$ cat src/rtl/mem_port_arbiter.sv
// ---------------------------------------------------------------------------
// mem_port_arbiter
//
// Shares a single req/gnt/rvalid memory port between NUM_REQ requesters
// (for example I-cache refill, D-cache and debug). Arbitration is
// round-robin. A requester can hold the port with lock_i, which is useful
// for multi-word line refills. Every granted transaction records its owner
// in an in-order FIFO so that each memory response is routed back to the
// requester that issued it.
//
// Ports
//   clk, rst_n     clock (rising edge) and asynchronous active-low reset
//   req_i          per-requester request, held until granted
//   lock_i         per-requester request to keep the port after its grant
//   addr_i         per-requester address, slice [32*k +: 32]
//   wdata_i        per-requester write data, slice [32*k +: 32]
//   we_i, be_i     per-requester write enable and byte enables
//   gnt_o          one-hot grant to the requester that was accepted
//   rvalid_o       one-hot response valid to the owner of the response
//   rdata_o        shared response data, qualified by rvalid_o
//   error_o        shared response error, qualified by rvalid_o
//   mem_*_o        request towards the memory port
//   mem_gnt_i      memory grant
//   mem_rvalid_i   in-order memory response valid
//   mem_rdata_i    memory response data
//   mem_error_i    memory response error
//   spurious_o     sticky flag: a response arrived with nothing outstanding
// ---------------------------------------------------------------------------
module mem_port_arbiter #(
    parameter int NUM_REQ         = 2,
    parameter int MAX_OUTSTANDING = 2
) (
    input  logic                   clk,
    input  logic                   rst_n,
    input  logic [NUM_REQ-1:0]     req_i,
    input  logic [NUM_REQ-1:0]     lock_i,
    input  logic [32*NUM_REQ-1:0]  addr_i,
    input  logic [32*NUM_REQ-1:0]  wdata_i,
    input  logic [NUM_REQ-1:0]     we_i,
    input  logic [4*NUM_REQ-1:0]   be_i,
    output logic [NUM_REQ-1:0]     gnt_o,
    output logic [NUM_REQ-1:0]     rvalid_o,
    output logic [31:0]            rdata_o,
    output logic                   error_o,
    output logic                   mem_req_o,
    output logic [31:0]            mem_addr_o,
    output logic [31:0]            mem_wdata_o,
    output logic                   mem_we_o,
    output logic [3:0]             mem_be_o,
    input  logic                   mem_gnt_i,
    input  logic                   mem_rvalid_i,
    input  logic [31:0]            mem_rdata_i,
    input  logic                   mem_error_i,
    output logic                   spurious_o
);

    localparam int IDW  = (NUM_REQ > 1) ? $clog2(NUM_REQ) : 1;
    localparam int CNTW = $clog2(MAX_OUTSTANDING + 1);
    localparam int PTRW = (MAX_OUTSTANDING > 1) ? $clog2(MAX_OUTSTANDING) : 1;

    localparam logic ST_ARB    = 1'b0;
    localparam logic ST_LOCKED = 1'b1;

    logic            state_q, state_d;
    logic [IDW-1:0]  lock_owner_q, lock_owner_d;
    logic [IDW-1:0]  rr_ptr_q, rr_ptr_d;
    logic [IDW-1:0]  fifo_q [MAX_OUTSTANDING];
    logic [PTRW-1:0] wr_ptr_q, rd_ptr_q;
    logic [CNTW-1:0] count_q;
    logic            spurious_q;

    logic            win_valid;
    logic [IDW-1:0]  win_id;
    logic            fifo_full, fifo_empty;
    logic            push, pop;

    assign fifo_full  = (count_q == CNTW'(MAX_OUTSTANDING));
    assign fifo_empty = (count_q == '0);

    // In ARB the first requesting index at or after rr_ptr wins; in LOCKED
    // the owner is the only candidate, even if it is not requesting.
    always_comb begin
        logic [IDW-1:0] cand;
        int             idx;
        win_valid = 1'b0;
        win_id    = '0;
        cand      = '0;
        idx       = 0;
        if (state_q == ST_LOCKED) begin
            win_id    = lock_owner_q;
            win_valid = req_i[lock_owner_q];
        end else begin
            for (int i = 0; i < NUM_REQ; i++) begin
                idx = int'(rr_ptr_q) + i;
                if (idx >= NUM_REQ) begin
                    idx = idx - NUM_REQ;
                end
                cand = IDW'(idx);
                if (!win_valid && req_i[cand]) begin
                    win_valid = 1'b1;
                    win_id    = cand;
                end
            end
        end
    end

    // A full FIFO blocks new requests even if a response pops this cycle.
    assign mem_req_o = win_valid && !fifo_full;
    assign push      = mem_req_o && mem_gnt_i;
    assign pop       = mem_rvalid_i && !fifo_empty;

    assign mem_addr_o  = win_valid ? addr_i[32*win_id +: 32]  : '0;
    assign mem_wdata_o = win_valid ? wdata_i[32*win_id +: 32] : '0;
    assign mem_we_o    = win_valid ? we_i[win_id]             : 1'b0;
    assign mem_be_o    = win_valid ? be_i[4*win_id +: 4]      : '0;

    assign rdata_o    = mem_rdata_i;
    assign error_o    = mem_error_i;
    assign spurious_o = spurious_q;

    always_comb begin
        gnt_o    = '0;
        rvalid_o = '0;
        if (push) begin
            gnt_o[win_id] = 1'b1;
        end
        if (pop) begin
            rvalid_o[fifo_q[rd_ptr_q]] = 1'b1;
        end
    end

    // Lock is entered only on a grant and left as soon as the owner drops
    // lock_i; the pointer is frozen while locked.
    always_comb begin
        state_d      = state_q;
        lock_owner_d = lock_owner_q;
        rr_ptr_d     = rr_ptr_q;
        if (state_q == ST_ARB) begin
            if (push) begin
                rr_ptr_d = (win_id == IDW'(NUM_REQ - 1)) ? '0 : win_id + IDW'(1);
                if (lock_i[win_id]) begin
                    state_d      = ST_LOCKED;
                    lock_owner_d = win_id;
                end
            end
        end else begin
            if (!lock_i[lock_owner_q]) begin
                state_d = ST_ARB;
            end
        end
    end

    always_ff @(posedge clk or negedge rst_n) begin
        if (!rst_n) begin
            state_q      <= ST_ARB;
            lock_owner_q <= '0;
            rr_ptr_q     <= '0;
            wr_ptr_q     <= '0;
            rd_ptr_q     <= '0;
            count_q      <= '0;
            spurious_q   <= 1'b0;
            for (int i = 0; i < MAX_OUTSTANDING; i++) begin
                fifo_q[i] <= '0;
            end
        end else begin
            state_q      <= state_d;
            lock_owner_q <= lock_owner_d;
            rr_ptr_q     <= rr_ptr_d;
            if (push) begin
                fifo_q[wr_ptr_q] <= win_id;
                wr_ptr_q <= (wr_ptr_q == PTRW'(MAX_OUTSTANDING - 1)) ? '0 : wr_ptr_q + PTRW'(1);
            end
            if (pop) begin
                rd_ptr_q <= (rd_ptr_q == PTRW'(MAX_OUTSTANDING - 1)) ? '0 : rd_ptr_q + PTRW'(1);
            end
            if (push && !pop) begin
                count_q <= count_q + CNTW'(1);
            end else if (pop && !push) begin
                count_q <= count_q - CNTW'(1);
            end
            if (mem_rvalid_i && fifo_empty) begin
                spurious_q <= 1'b1;
            end
        end
    end

endmodule

$ cat config.mk
export PLATFORM = ihp-sg13g2
export DESIGN_NAME = mem_port_arbiter
export DESIGN_NICKNAME = d
export VERILOG_FILES = /design/src/rtl/mem_port_arbiter.sv
export SDC_FILE = /design/constraint.sdc
export NUM_CORES = 1
export LEC_CHECK = 0
export BUFFER_PORTS_ARGS = -buffer_cell sg13g2_buf_2
export CAP_MARGIN = 20
export CORE_ASPECT_RATIO = 0.5
export CORE_MARGIN = 25
export CORE_UTILIZATION = 34
export CTS_BUF_LIST = sg13g2_buf_16
export CTS_CLUSTER_SIZE = 4
export DETAILED_ROUTE_END_ITERATION = 10
export PLACE_DENSITY = 0.84
export SLEW_MARGIN = 20
export SYNTH_ARGS = -nofsm -noshare
export SYNTH_HDL_FRONTEND = slang
export SYNTH_SLANG_ARGS = --single-unit
$ cat constraint.sdc
create_clock -name clk -period 1.42 [get_ports clk]
set_input_delay 0.284 -clock clk [delete_from_list [all_inputs] [get_ports clk]]
set_output_delay 0.284 -clock clk [all_outputs]
set_load 0.01 [all_outputs]
Word level (Yosys, flattened, before mapping)
Index checks and enable logic that the tools add are counted.
{"block": "word_totals", "register_bits": 10, "latchBits": 0, "ram_bits": 0, "romBits": 0, "input_bits": 179, "n_memories": 0}
{"block": "op_classes", "n_addsub": 8, "n_mul": 0, "n_div": 0, "magnitude_cmp": 12, "eq_ne": 1, "shift": 3, "mux": 48, "bitwise_logic": 3, "reduce_logical": 19}
{"operator": "indexed part select 64 x 7 -> 32 bit", "count": 2}
{"operator": "two-way mux 32 bit", "count": 2}
{"operator": "two-way mux 1 bit", "count": 37}
{"operator": "logical AND 1 bit", "count": 10}
{"operator": "< comparator 1 x 2 -> 1 bit, second input constant", "count": 5}
{"operator": "two-way mux 2 bit", "count": 4}
{"operator": "indexed part select 8 x 4 -> 4 bit", "count": 1}
{"operator": "greater-or-equal comparator 2 bit, second input constant", "count": 3}
{"operator": "logical NOT 1 bit", "count": 5}
{"operator": "two-way mux 4 bit", "count": 1}
{"operator": "inverter 1 -> 2 bit", "count": 2}
{"operator": "adder 1 bit, second input constant", "count": 3}
{"operator": "demux 1 bit (select 1 bit)", "count": 3}
{"operator": "AND reduction 3 bit", "count": 1}
{"operator": "adder 1 x 1 -> 2 bit, second input constant", "count": 1}
{"operator": "adder 2 x 1 -> 2 bit, second input constant", "count": 1}
{"operator": "bitwise mux 2 bit", "count": 1}
{"operator": "== test 2 bit, second input constant", "count": 1}
{"operator": "greater-or-equal comparator 1 bit, second input constant", "count": 2}
{"operator": "greater-or-equal comparator 1 x 2 -> 1 bit, second input constant", "count": 1}
{"operator": "logical NOT 2 bit", "count": 1}
{"operator": "< comparator 2 x 1 -> 1 bit, second input constant", "count": 1}
{"operator": "AND reduction 2 bit", "count": 1}
{"operator": "nonzero test 2 bit", "count": 1}
{"operator": "other kinds (3)", "count": 4}

Logic depth before layout (Yosys ltp)
Gate-level depths: netlist (run 1).
{"block": "depth", "depth_word": 17, "mapped_depth": 6}

Worst setup path after synthesis (run 1)
OpenSTA, ideal clock, no wires.
{"block": "synth_timing", "kind": "input-to-output", "startpoint": "in req_i[1]", "endpoint": "out mem_addr_o[0]", "arrival_time_ns": 0.890, "slack_ns": 0.246, "stages": 6, "path_buffers": 2, "cell_sequence": "nor2b_1 -> a21o_1 -> buf_2 -> buf_2 -> nand2_1 -> a21oi_1"}
{"block": "synth_between", "elab_chain_cells": 10, "elab_cells_between_ends": 17, "classes_between": "1 x shift; 14 x mux; 2 x reduce/logical"}
{"item": "from (decl)", "line_no": "35", "rtl": "input logic [NUM_REQ-1:0] req_i,"}
{"item": "two-way mux 1 bit (implied by the code) (2 in a row)", "line_no": "99", "rtl": "if (!win_valid && req_i[cand]) begin"}
{"item": "two-way mux 1 bit", "line_no": "99"}
{"item": "two-way mux 1 bit", "line_no": "89", "rtl": "if (state_q == ST_LOCKED) begin"}
{"item": "logical NOT 1 bit", "line_no": "99"}
{"item": "logical AND 1 bit", "line_no": "99"}
{"item": "two-way mux 1 bit", "line_no": "99"}
{"item": "two-way mux 1 bit", "line_no": "89"}
{"item": "indexed part select 64 x 7 -> 32 bit", "line_no": "112", "rtl": "assign mem_addr_o = win_valid ? addr_i[32*win_id +: 32] : '0;"}
{"item": "two-way mux 32 bit (*)", "line_no": "112"}
{"item": "to (decl)", "line_no": "46", "rtl": "output logic [31:0] mem_addr_o,"}
Every way passes the cells marked *; elsewhere a longest branch is shown, timed or not. The select of a mux whose other input is x is not followed.

Worst setup path in the final report (run 1)
{"block": "layout_timing", "startpoint": "in req_i[1]", "endpoint": "out mem_wdata_o[7]"}
{"block": "layout_between", "elab_chain_cells": 10, "elab_cells_between_ends": 17, "classes_between": "1 x shift; 14 x mux; 2 x reduce/logical"}
{"item": "two-way mux 1 bit (implied by the code) (2 in a row)", "line_no": "99"}
{"item": "two-way mux 1 bit", "line_no": "99"}
{"item": "two-way mux 1 bit", "line_no": "89"}
{"item": "logical NOT 1 bit", "line_no": "99"}
{"item": "logical AND 1 bit", "line_no": "99"}
{"item": "two-way mux 1 bit", "line_no": "99"}
{"item": "two-way mux 1 bit", "line_no": "89"}
{"item": "indexed part select 64 x 7 -> 32 bit", "line_no": "113", "rtl": "assign mem_wdata_o = win_valid ? wdata_i[32*win_id +: 32] : '0;"}
{"item": "two-way mux 32 bit (*)", "line_no": "113"}
{"item": "to (decl)", "line_no": "47", "rtl": "output logic [31:0] mem_wdata_o,"}
Marked as above.

==> metrics, run 1 <==
post-route ant nets=0; FILL cells=slightly above 500; core area=8670 um^2; number of remaining DRC errors=0; largest net degree at the start of global routing=9; post-synthesis register bit count=10; clock transition at the registers of the reported paths=0.02 ns; Pre-antenna DRT Iters=4; syn nets=511; Critical Path RT=1.14 ns; Multi-input gate area=around 2200 um^2; ant diodes=0; Final HPWL DP=13400 um; Syn Std Cell Area=3130 um^2; multiplexer share of the synthesized area=0.0290; chip height=118 um; Final #Nets=slightly above 700; setup TNS=0 ns; fmax=around 700 MHz; most frequent cells in the layout=buf_2, nand2_1, a21oi_1; final critical-path required period=1.41 ns; synth unique cells=21; GPL Wtd Cong=roughly 0.53; Pleak=between 200 and 250 nW; vias in the first global route=2734; I/O pin cnt=287; proportion of layout cells with a drive suffix above 1=0.502; syn_area_per_cell=~9.4 um^2; post-layout util=0.642; TAP cells=0; register area=494 um^2; Fin Hold WS=around 0.28 ns; area delta synth->final=77.9%; final hold viol count=0; Max Root-Sink Buffers=2; max-fanout violation count=0; dpl ws=-0.0325 ns; Final period util=0.991; GRT overflow=0; Max Cap Viol=0; setup violators final=0; CTS Hold Buffers Added=0; status=finished, final reports clean; CP top delay family=buffers and inverters; Synth top area share=0.329; main combinational cell family by area after synthesis=simple AND/OR/NAND/NOR gates; clock buffer count from CTS=3; CP Max Fanout=8; CTS HTree Levels=1; CP cell instances=buf_2 > nor2b_2 > a21o_2 > buf_8 > buf_2 > nand2_1 > a21oi_2 > buf_2; CTS tree=built; Clk Tree Root Cell=buf_16; biggest cell delay along the critical path=0.15 ns; CP Class=in2out; Slowest-stage cell, CP=a21o_2; Rows=17; Initial Util=0.361; Worst-Margin Slew=0.326 ns; commonest non-fill, non-tap cell in the layout=buf_2; per-cell routed wire length=27.6 um; Die Width=186 um; Worst Min Path Start=spurious_o; port bufs=220; Worst-Skew Late Latency=0.12 ns; Vias=2842; worst vdd ir=23.9 mV; CTS Sinks=10; Seq/Total Area, Yosys=0.157; worst hold-check path type=reg2reg; Area contributors post-synth=nand2_1, a21oi_1, dfrbpq_1, buf_1, buf_2; Cells after DPL=542; via/cell ratio=5.21; Fin Clk Skew=0.000315 ns; RSZ-0062 raised after global routing=true; Worst Path Arrival=1.12 ns; Power Density=763 nW/um^2; crit-path most repeated cell=buf_2; Slew Limit Headroom=0.870; Die ar.=approximately 22000 um^2; crit path launch type=primary input; worst setup path start=req_i[1]; initial antenna violation count=0; drt first-iter violations=between 150 and 200; Mapped Cells=around 330; Crit Reg-Reg Startpoint=lock_owner_q; simple-gate share of the synthesized area=0.411; Compound-Gate Fraction of Synth Area=0.242; All-Layer GR Usage=0.0855; Synth area leader=nand2_1; worst path bufs/invs=4; final worst slack=approximately 0.013 ns; xor-xnor portion of the synthesized cell area=0.00928; Post-Layout Cell Count=546; Worst setup EP type=output port; Slew Limit Fails=0; total length of routed wires=about 15000 um; Yosys warnings=1; first-pass GRT wire length=20700 um
[cell usage after synthesis, drive strengths merged]
library cell  count
nand2           142
a21oi            71
buf              57
dfrbpq           10
o21ai             7
inv               6
nor2              6
mux2              5
nand3             4
nor2b             4
nor3              4
a21o              3
nand4             3
or2               3
nand2b            2
xnor2             2
a22oi             1
and2              1
and4              1
[per-layer routing]
layer | part of all wire | track usage | wire (um)
Metal4 | 0.045 | 0.00144 | 680
Metal3 | 0.29 | 0.0960 | 4450
Metal2 | 0.66 | 0.264 | 9970
Metal5 | 0 | 0 | 0
[sequential cells by signal, summed over array words and instances (netlist names)]
signal and count:
fifo_q 2, count_q 2, spurious_o 1, rd_ptr_q 1
lock_owner_q 1, state_q 1, rr_ptr_q 1, wr_ptr_q 1
[worst paths after layout]
kind,cells past startpoint,slack [ns],end
max reg2reg,6,0.29,fifo_q[0]
max in group asynchronous,2,0.82,state_q
min in group asynchronous,1,0.37,fifo_q[1]
max,8,0.01,mem_wdata_o[7]
min,1,0.28,spurious_o
min reg2reg,1,0.28,spurious_o
[timing repair]
action / 4_1_cts / 5_1_grt
setup buffers: 1 / 0
resized for setup: 8 / 29
setup endpoints to repair: 34 / 70
pin swaps: 1 / 2
[area by class of cell]
class                           instances  area share
Clock buffer                            3      0.0244
Multi-Input combinational cell        259       0.398
Sequential cell                        10      0.0887
Inverter                                6     0.00587
Timing Repair Buffer                  268       0.483
[power by group]
group,switching (mW),internal (mW),total [mW]
Sequential,0.0773,0.551,0.629
Clock,0.0833,0.307,0.390
Combinational,1.60,1.63,3.23
[logic make-up (layout without fill, tap and decap cells)]
group | Yosys count | count (layout)
simple gates | 170 | 170
buf+inv | 63 | 277
compound gates | 82 | 82
mux | 5 | 5
xor+xnor | 2 | 2
flops | 10 | 10
[stage by stage]
| step | instance area, um^2 | power (mW) |
|---|---|---|
| CTS | 5420 | 4.07 |
| floorplan | 3130 | 2.10 |
| global placement | 5250 | 3.59 |
| finish | 5570 | 4.25 |
| global route | 5570 | 4.55 |
| detailed placement | 5250 | 3.63 |
(Power assumes the default switching activity.)
==> run 2, diff against run 1 <==
- CORE_ASPECT_RATIO: 0.5 -> default
==> metrics, run 2 (synthesis results as in run 1) <==
proportion of layout cells with a drive suffix above 1=0.512 (+0.00992); worst setup path start=req_i[1]; via/cell ratio=5.27 (+1.2%); clock transition at the registers of the reported paths=0.02 ns (about the same); TAP cells=0 (unchanged); net switching power=1.83 mW (+4.2%); crit path to=mem_wdata_o[27]; ant diodes=0 (unchanged); drt first-iter violations=294 (+84%); final hold viol count=0 (unchanged); post-layout instance area=5650 um^2 (+1.5%); vias in the first global route=2757 (+0.84%); All-Layer GR Usage=0.0931 (+0.00758); Critical Path RT=1.14 ns (about the same); largest registers=count_q x2, fifo_q x2; Final HPWL DP=14200 um (+5.7%); setup violators final=0 (unchanged); FF-to-FF End=wr_ptr_q; Vias=2914 (+2.5%); most frequent cells in the layout=buf_2, nand2_1, a21oi_1; Crit Reg-Reg Startpoint=state_q; Final #Nets=734 (+0.96%); Clk Tree Root Cell=buf_16; initial antenna violation count=0 (unchanged); setup TNS=0 ns (unchanged); largest net degree at the start of global routing=9 (unchanged); CP Class=in2out; per-cell routed wire length=28.9 um (+4.6%); Pleak=232 nW (-2.1%); commonest non-fill, non-tap cell in the layout=buf_2; first-pass GRT wire length=21600 um (+4.5%); number of remaining DRC errors=0 (unchanged); Rows=24 (+7); status=finished, final reports clean; area delta synth->final=80.5%; fmax=708 MHz (-0.32%); CTS HTree Levels=1 (unchanged); Reg2Reg Depth=8 (+2); total length of routed wires=16000 um (+6.0%); Fin Clk Skew=0.000473 ns (+0.000158 ns); Final period util=0.994 (+0.00314); core area=8620 um^2 (-0.52%); chip height=146 um (+24%); CP Max Fanout=8 (unchanged); clock power share=0.093 (about the same); CTS tree=built; Die ar.=21300 um^2 (-2.7%); post-route ant nets=0 (unchanged); Worst Path Arrival=1.13 ns (about the same); post-layout util=0.655 (+0.0131); Max Root-Sink Buffers=2 (unchanged); Final Power=4.28 mW (+0.79%); Worst-Margin Slew=0.338 ns (+0.0122 ns); Max Cap Viol=0 (unchanged); RSZ-0062 raised after global routing=true; Cell Area, Placed=5260 um^2 (+0.17%); Power Density=758 nW/um^2 (-0.70%); cell-internal power=2.45 mW (-1.6%); worst vdd ir=10.1 mV (-58%); Combinational Power Share=0.763 (+0.003); Seq pwr share=0.144 (-0.004); max-fanout violation count=0 (unchanged); clock buffer count from CTS=3 (unchanged); CTS Sinks=10 (unchanged); port bufs=220 (unchanged); Worst-Skew Late Latency=0.12 ns (about the same); GRT overflow=0 (unchanged); Pre-antenna DRT Iters=4 (unchanged); I/O pin cnt=287 (unchanged); crit path launch type=primary input; Worst R2R Setup Slack=0.31 ns (+0.02 ns); GPL Wtd Cong=0.626 (+18%); Slew Limit Fails=0 (unchanged); FILL cells=494 (-3.1%); Initial Util=0.363 (+0.00190); Die Width=146 um (-21%); Slew Limit Headroom=0.865 (-0.00486); worst hold-check path type=reg2reg; Net Sw Frac=0.428 (+0.0141); final critical-path required period=1.41 ns (+0.00445 ns); Worst setup EP type=output port
==> run 2: area by class of cell <==
type / instances / area [um^2] / area share
inverter: 6 / 32.7 / 0.00578
timing repair buffer: 275 / 2690 / 0.477
clock buffer: 3 / 136 / 0.0241
multi-input combinational: 259 / 2300 / 0.407
sequential: 10 / 492 / 0.0870
==> run 2: per-layer routing <==
layer / global-route usage / routed length [um] / vias to the layer above
Metal2: 0.263 / 9340 / 1300
Metal5: 0 / 0 / -
Metal3: 0.125 / 6100 / 116
Metal1: - / - / 1498
Metal4: 0.00149 / 551 / 0
==> run 2: worst min path at each step <==
| stage | startpoint | end | cells past startpoint | slack, ns |
|---|---|---|---|---|
| floorplan | rd_ptr_q | rd_ptr_q | 1 | 0.27 |
| global placement | spurious_o | spurious_o | 1 | 0.28 |
| detailed placement | spurious_o | spurious_o | 1 | 0.28 |
| CTS | spurious_o | spurious_o | 1 | 0.29 |
| global route | spurious_o | spurious_o | 1 | 0.30 |
| finish | spurious_o | spurious_o | 1 | 0.29 |
==> run 2: power by group through the flow <==
stage | clock, mW | sequential, mW | combinational, mW
2_1_floorplan | 0 | 0.600 | 1.50
3_3_place_gp | 0 | 0.612 | 2.95
3_5_place_dp | 0 | 0.615 | 3.03
4_1_cts | 0.399 | 0.615 | 3.06
5_1_grt | 0.414 | 0.629 | 3.55
6_report | 0.398 | 0.617 | 3.27
==> run 2: critical path, cell delays in order <==
cell     delay [ns]
buf_2          0.08
nor2b_2        0.12
a21o_2         0.17
buf_8          0.11
buf_4          0.11
nand2_1        0.07
a21oi_1        0.08
buf_2          0.10
==> run 2: timing repair <==
item / CTS / global route
resized for setup: 6 / 43
endpoints found under the setup margin: 70 / 69
hold buffers: 0 / 0
setup buffers: 1 / 2
pin swaps: 3 / 2
==> run 2: through the flow <==
stage	std cells	worst slack, ns	hold slack [ns]
after floorplan	332	0.246	0.268
after global placement	547	-0.0815	0.277
after detailed placement	547	-0.104	0.282
after CTS	551	-0.0153	0.288
after global routing	553	-0.0529	0.296
final	553	0.00813	0.289
==> run 3, diff against run 2 <==
- CORE_UTILIZATION: 34 -> 30
- PLACE_DENSITY: 0.84 -> 0.75
==> metrics, run 3 (synthesis results as in run 1) <==
Slew Limit Fails=0 (unchanged); I/O pin cnt=287 (unchanged); Slew Limit Headroom=0.871 (+0.00563); worst path bufs/invs=5 (+1); Power Density=769 nW/um^2 (+1.4%); Critical Path RT=1.14 ns (about the same); Pre-antenna DRT Iters=4 (unchanged); setup violators final=0 (unchanged); core area=9950 um^2 (+15%); number of remaining DRC errors=0 (unchanged); initial antenna violation count=0 (unchanged); CP cell instances=mux2_1 > o21ai_1 > buf_2 > buf_8 > buf_16 > buf_16 > a21oi_1 > buf_2; Fin Hold WS=0.282 ns (-0.00694 ns); Final #Nets=742 (+1.1%); CTS tree=built; Final period util=0.974 (-0.0200); GPL Wtd Cong=0.587 (-6.2%); Worst Path Arrival=1.10 ns (-0.03 ns); chip height=152 um (+4.2%); CTS Sinks=10 (unchanged); Die Width=152 um (+4.2%); CTS Hold Buffers Added=0 (unchanged); CP Class=reg2out; proportion of layout cells with a drive suffix above 1=0.542 (+0.0301); largest net degree at the start of global routing=9 (unchanged); crit path launch type=flip-flop; most frequent cells in the layout=buf_2, nand2_1, a21oi_1; Max Root-Sink Buffers=2 (unchanged); per-cell routed wire length=28.2 um (-2.6%); CP top delay family=buffers and inverters; Clk Tree Root Cell=buf_16; RSZ-0062 raised after global routing=true; status=finished, final reports clean; TAP cells=0 (unchanged); fmax=723 MHz (+2.1%); post-layout util=0.616 (-0.0388); max-fanout violation count=0 (unchanged); Die ar.=23100 um^2 (+8.7%); largest registers=count_q x2, fifo_q x2; biggest cell delay along the critical path=0.19 ns (+0.02 ns); Max Cap Viol=0 (unchanged); Worst setup EP type=output port; GRT overflow=0 (unchanged); Vias=3012 (+3.4%); Fin Clk Skew=0.000970 ns (+0.000497 ns); post-route ant nets=0 (unchanged); setup TNS=0 ns (unchanged); total length of routed wires=15800 um (-1.2%); Initial Util=0.314 (-0.0486); All-Layer GR Usage=0.0848 (-0.00825); CP Max Fanout=8 (unchanged); Worst-Margin Slew=0.324 ns (-0.0141 ns); clock buffer count from CTS=3 (unchanged); final critical-path required period=1.38 ns (-0.0284 ns); via/cell ratio=5.37 (+1.9%); final hold viol count=0 (unchanged); CTS HTree Levels=1 (unchanged); worst hold-check path type=reg2reg; worst vdd ir=9.65 mV (-4.2%); Rows=26 (+8.3%); Final HPWL DP=13600 um (-4.0%); Pleak=297 nW (+28%); vias in the first global route=2944 (+6.8%); ant diodes=0 (unchanged); clock transition at the registers of the reported paths=0.02 ns (about the same); commonest non-fill, non-tap cell in the layout=buf_2; port bufs=220 (unchanged); drt first-iter violations=187 (-36%); first-pass GRT wire length=22100 um (+2.2%); Slowest-stage cell, CP=dfrbpq_2; area delta synth->final=96.1%; Worst-Skew Late Latency=0.12 ns (about the same)
-- run 3: cell types whose count changed in the layout (fill, tap and decap cells not counted), moves of 5 or more --
cell / delta
a21oi_2: +7
buf_8: +5
buf_16: +8
a21oi_1: -7
nand2_2: -5
nand2_1: +5
buf_1: -9
-- run 3: final cells by class --
class / instances / area [um^2]
clock buffer: 3 / 136
inverter: 6 / 32.7
fill: 564 / 3820
multi-input combinational: 259 / 2320
sequential: 10 / 494
timing repair buffer: 283 / 3160
-- run 3: path summary, 6_finish.rpt --
check	from	end	slack [ns]	cells past startpoint
max in group asynchronous	rst_n	rr_ptr_q	0.78	2
max	lock_owner_q	mem_wdata_o[29]	0.04	8
min in group asynchronous	rst_n	wr_ptr_q	0.37	1
min	spurious_o	spurious_o	0.28	1
min reg2reg	spurious_o	spurious_o	0.28	1
max reg2reg	lock_owner_q	count_q[0]	0.21	9
-- run 3: per-stage QoR --
stage               power (mW)  setup WS, ns  std cells  instance area, um^2
finish                    4.72        0.0365        561                 6140
global route              5.04       -0.0241        561                 6140
CTS                       4.27      0.000683        554                 5630
detailed placement        3.76        -0.161        546                 5360
global placement          3.70       -0.0518        545                 5350
floorplan                 2.10         0.246        332                 3130
-- run 3: what timing repair did --
| action | 4_1_cts | 5_1_grt |
|---|---|---|
| resized for setup | 21 | 60 |
| gates cloned | 0 | 0 |
| pin swaps | 2 | 3 |
| endpoints found under the setup margin | 58 | 71 |
| setup buffers | 6 | 8 |
-- run 3: metal layers --
layer | global-route usage | wire length [um] | up-vias
Metal5 | 0 | 0 | -
Metal1 | - | - | 1522
Metal3 | 0.121 | 6230 | 101
Metal4 | 0.00212 | 481 | 0
Metal2 | 0.229 | 9100 | 1389
-- run 3: power breakdown --
group,internal (mW),total (mW),switching (mW)
combinational,1.96,3.69,1.73
sequential,0.551,0.634,0.0834
clock,0.307,0.395,0.0877
-- run 3: worst register-to-register path, stage by stage, from the launching register on --
cell	delay, ns
dfrbpq_2	0.19
mux2_1	0.15
o21ai_1	0.07
buf_2	0.11
buf_8	0.09
buf_8	0.07
buf_8	0.08
buf_1	0.07
o21ai_1	0.10
nand4_1	0.14
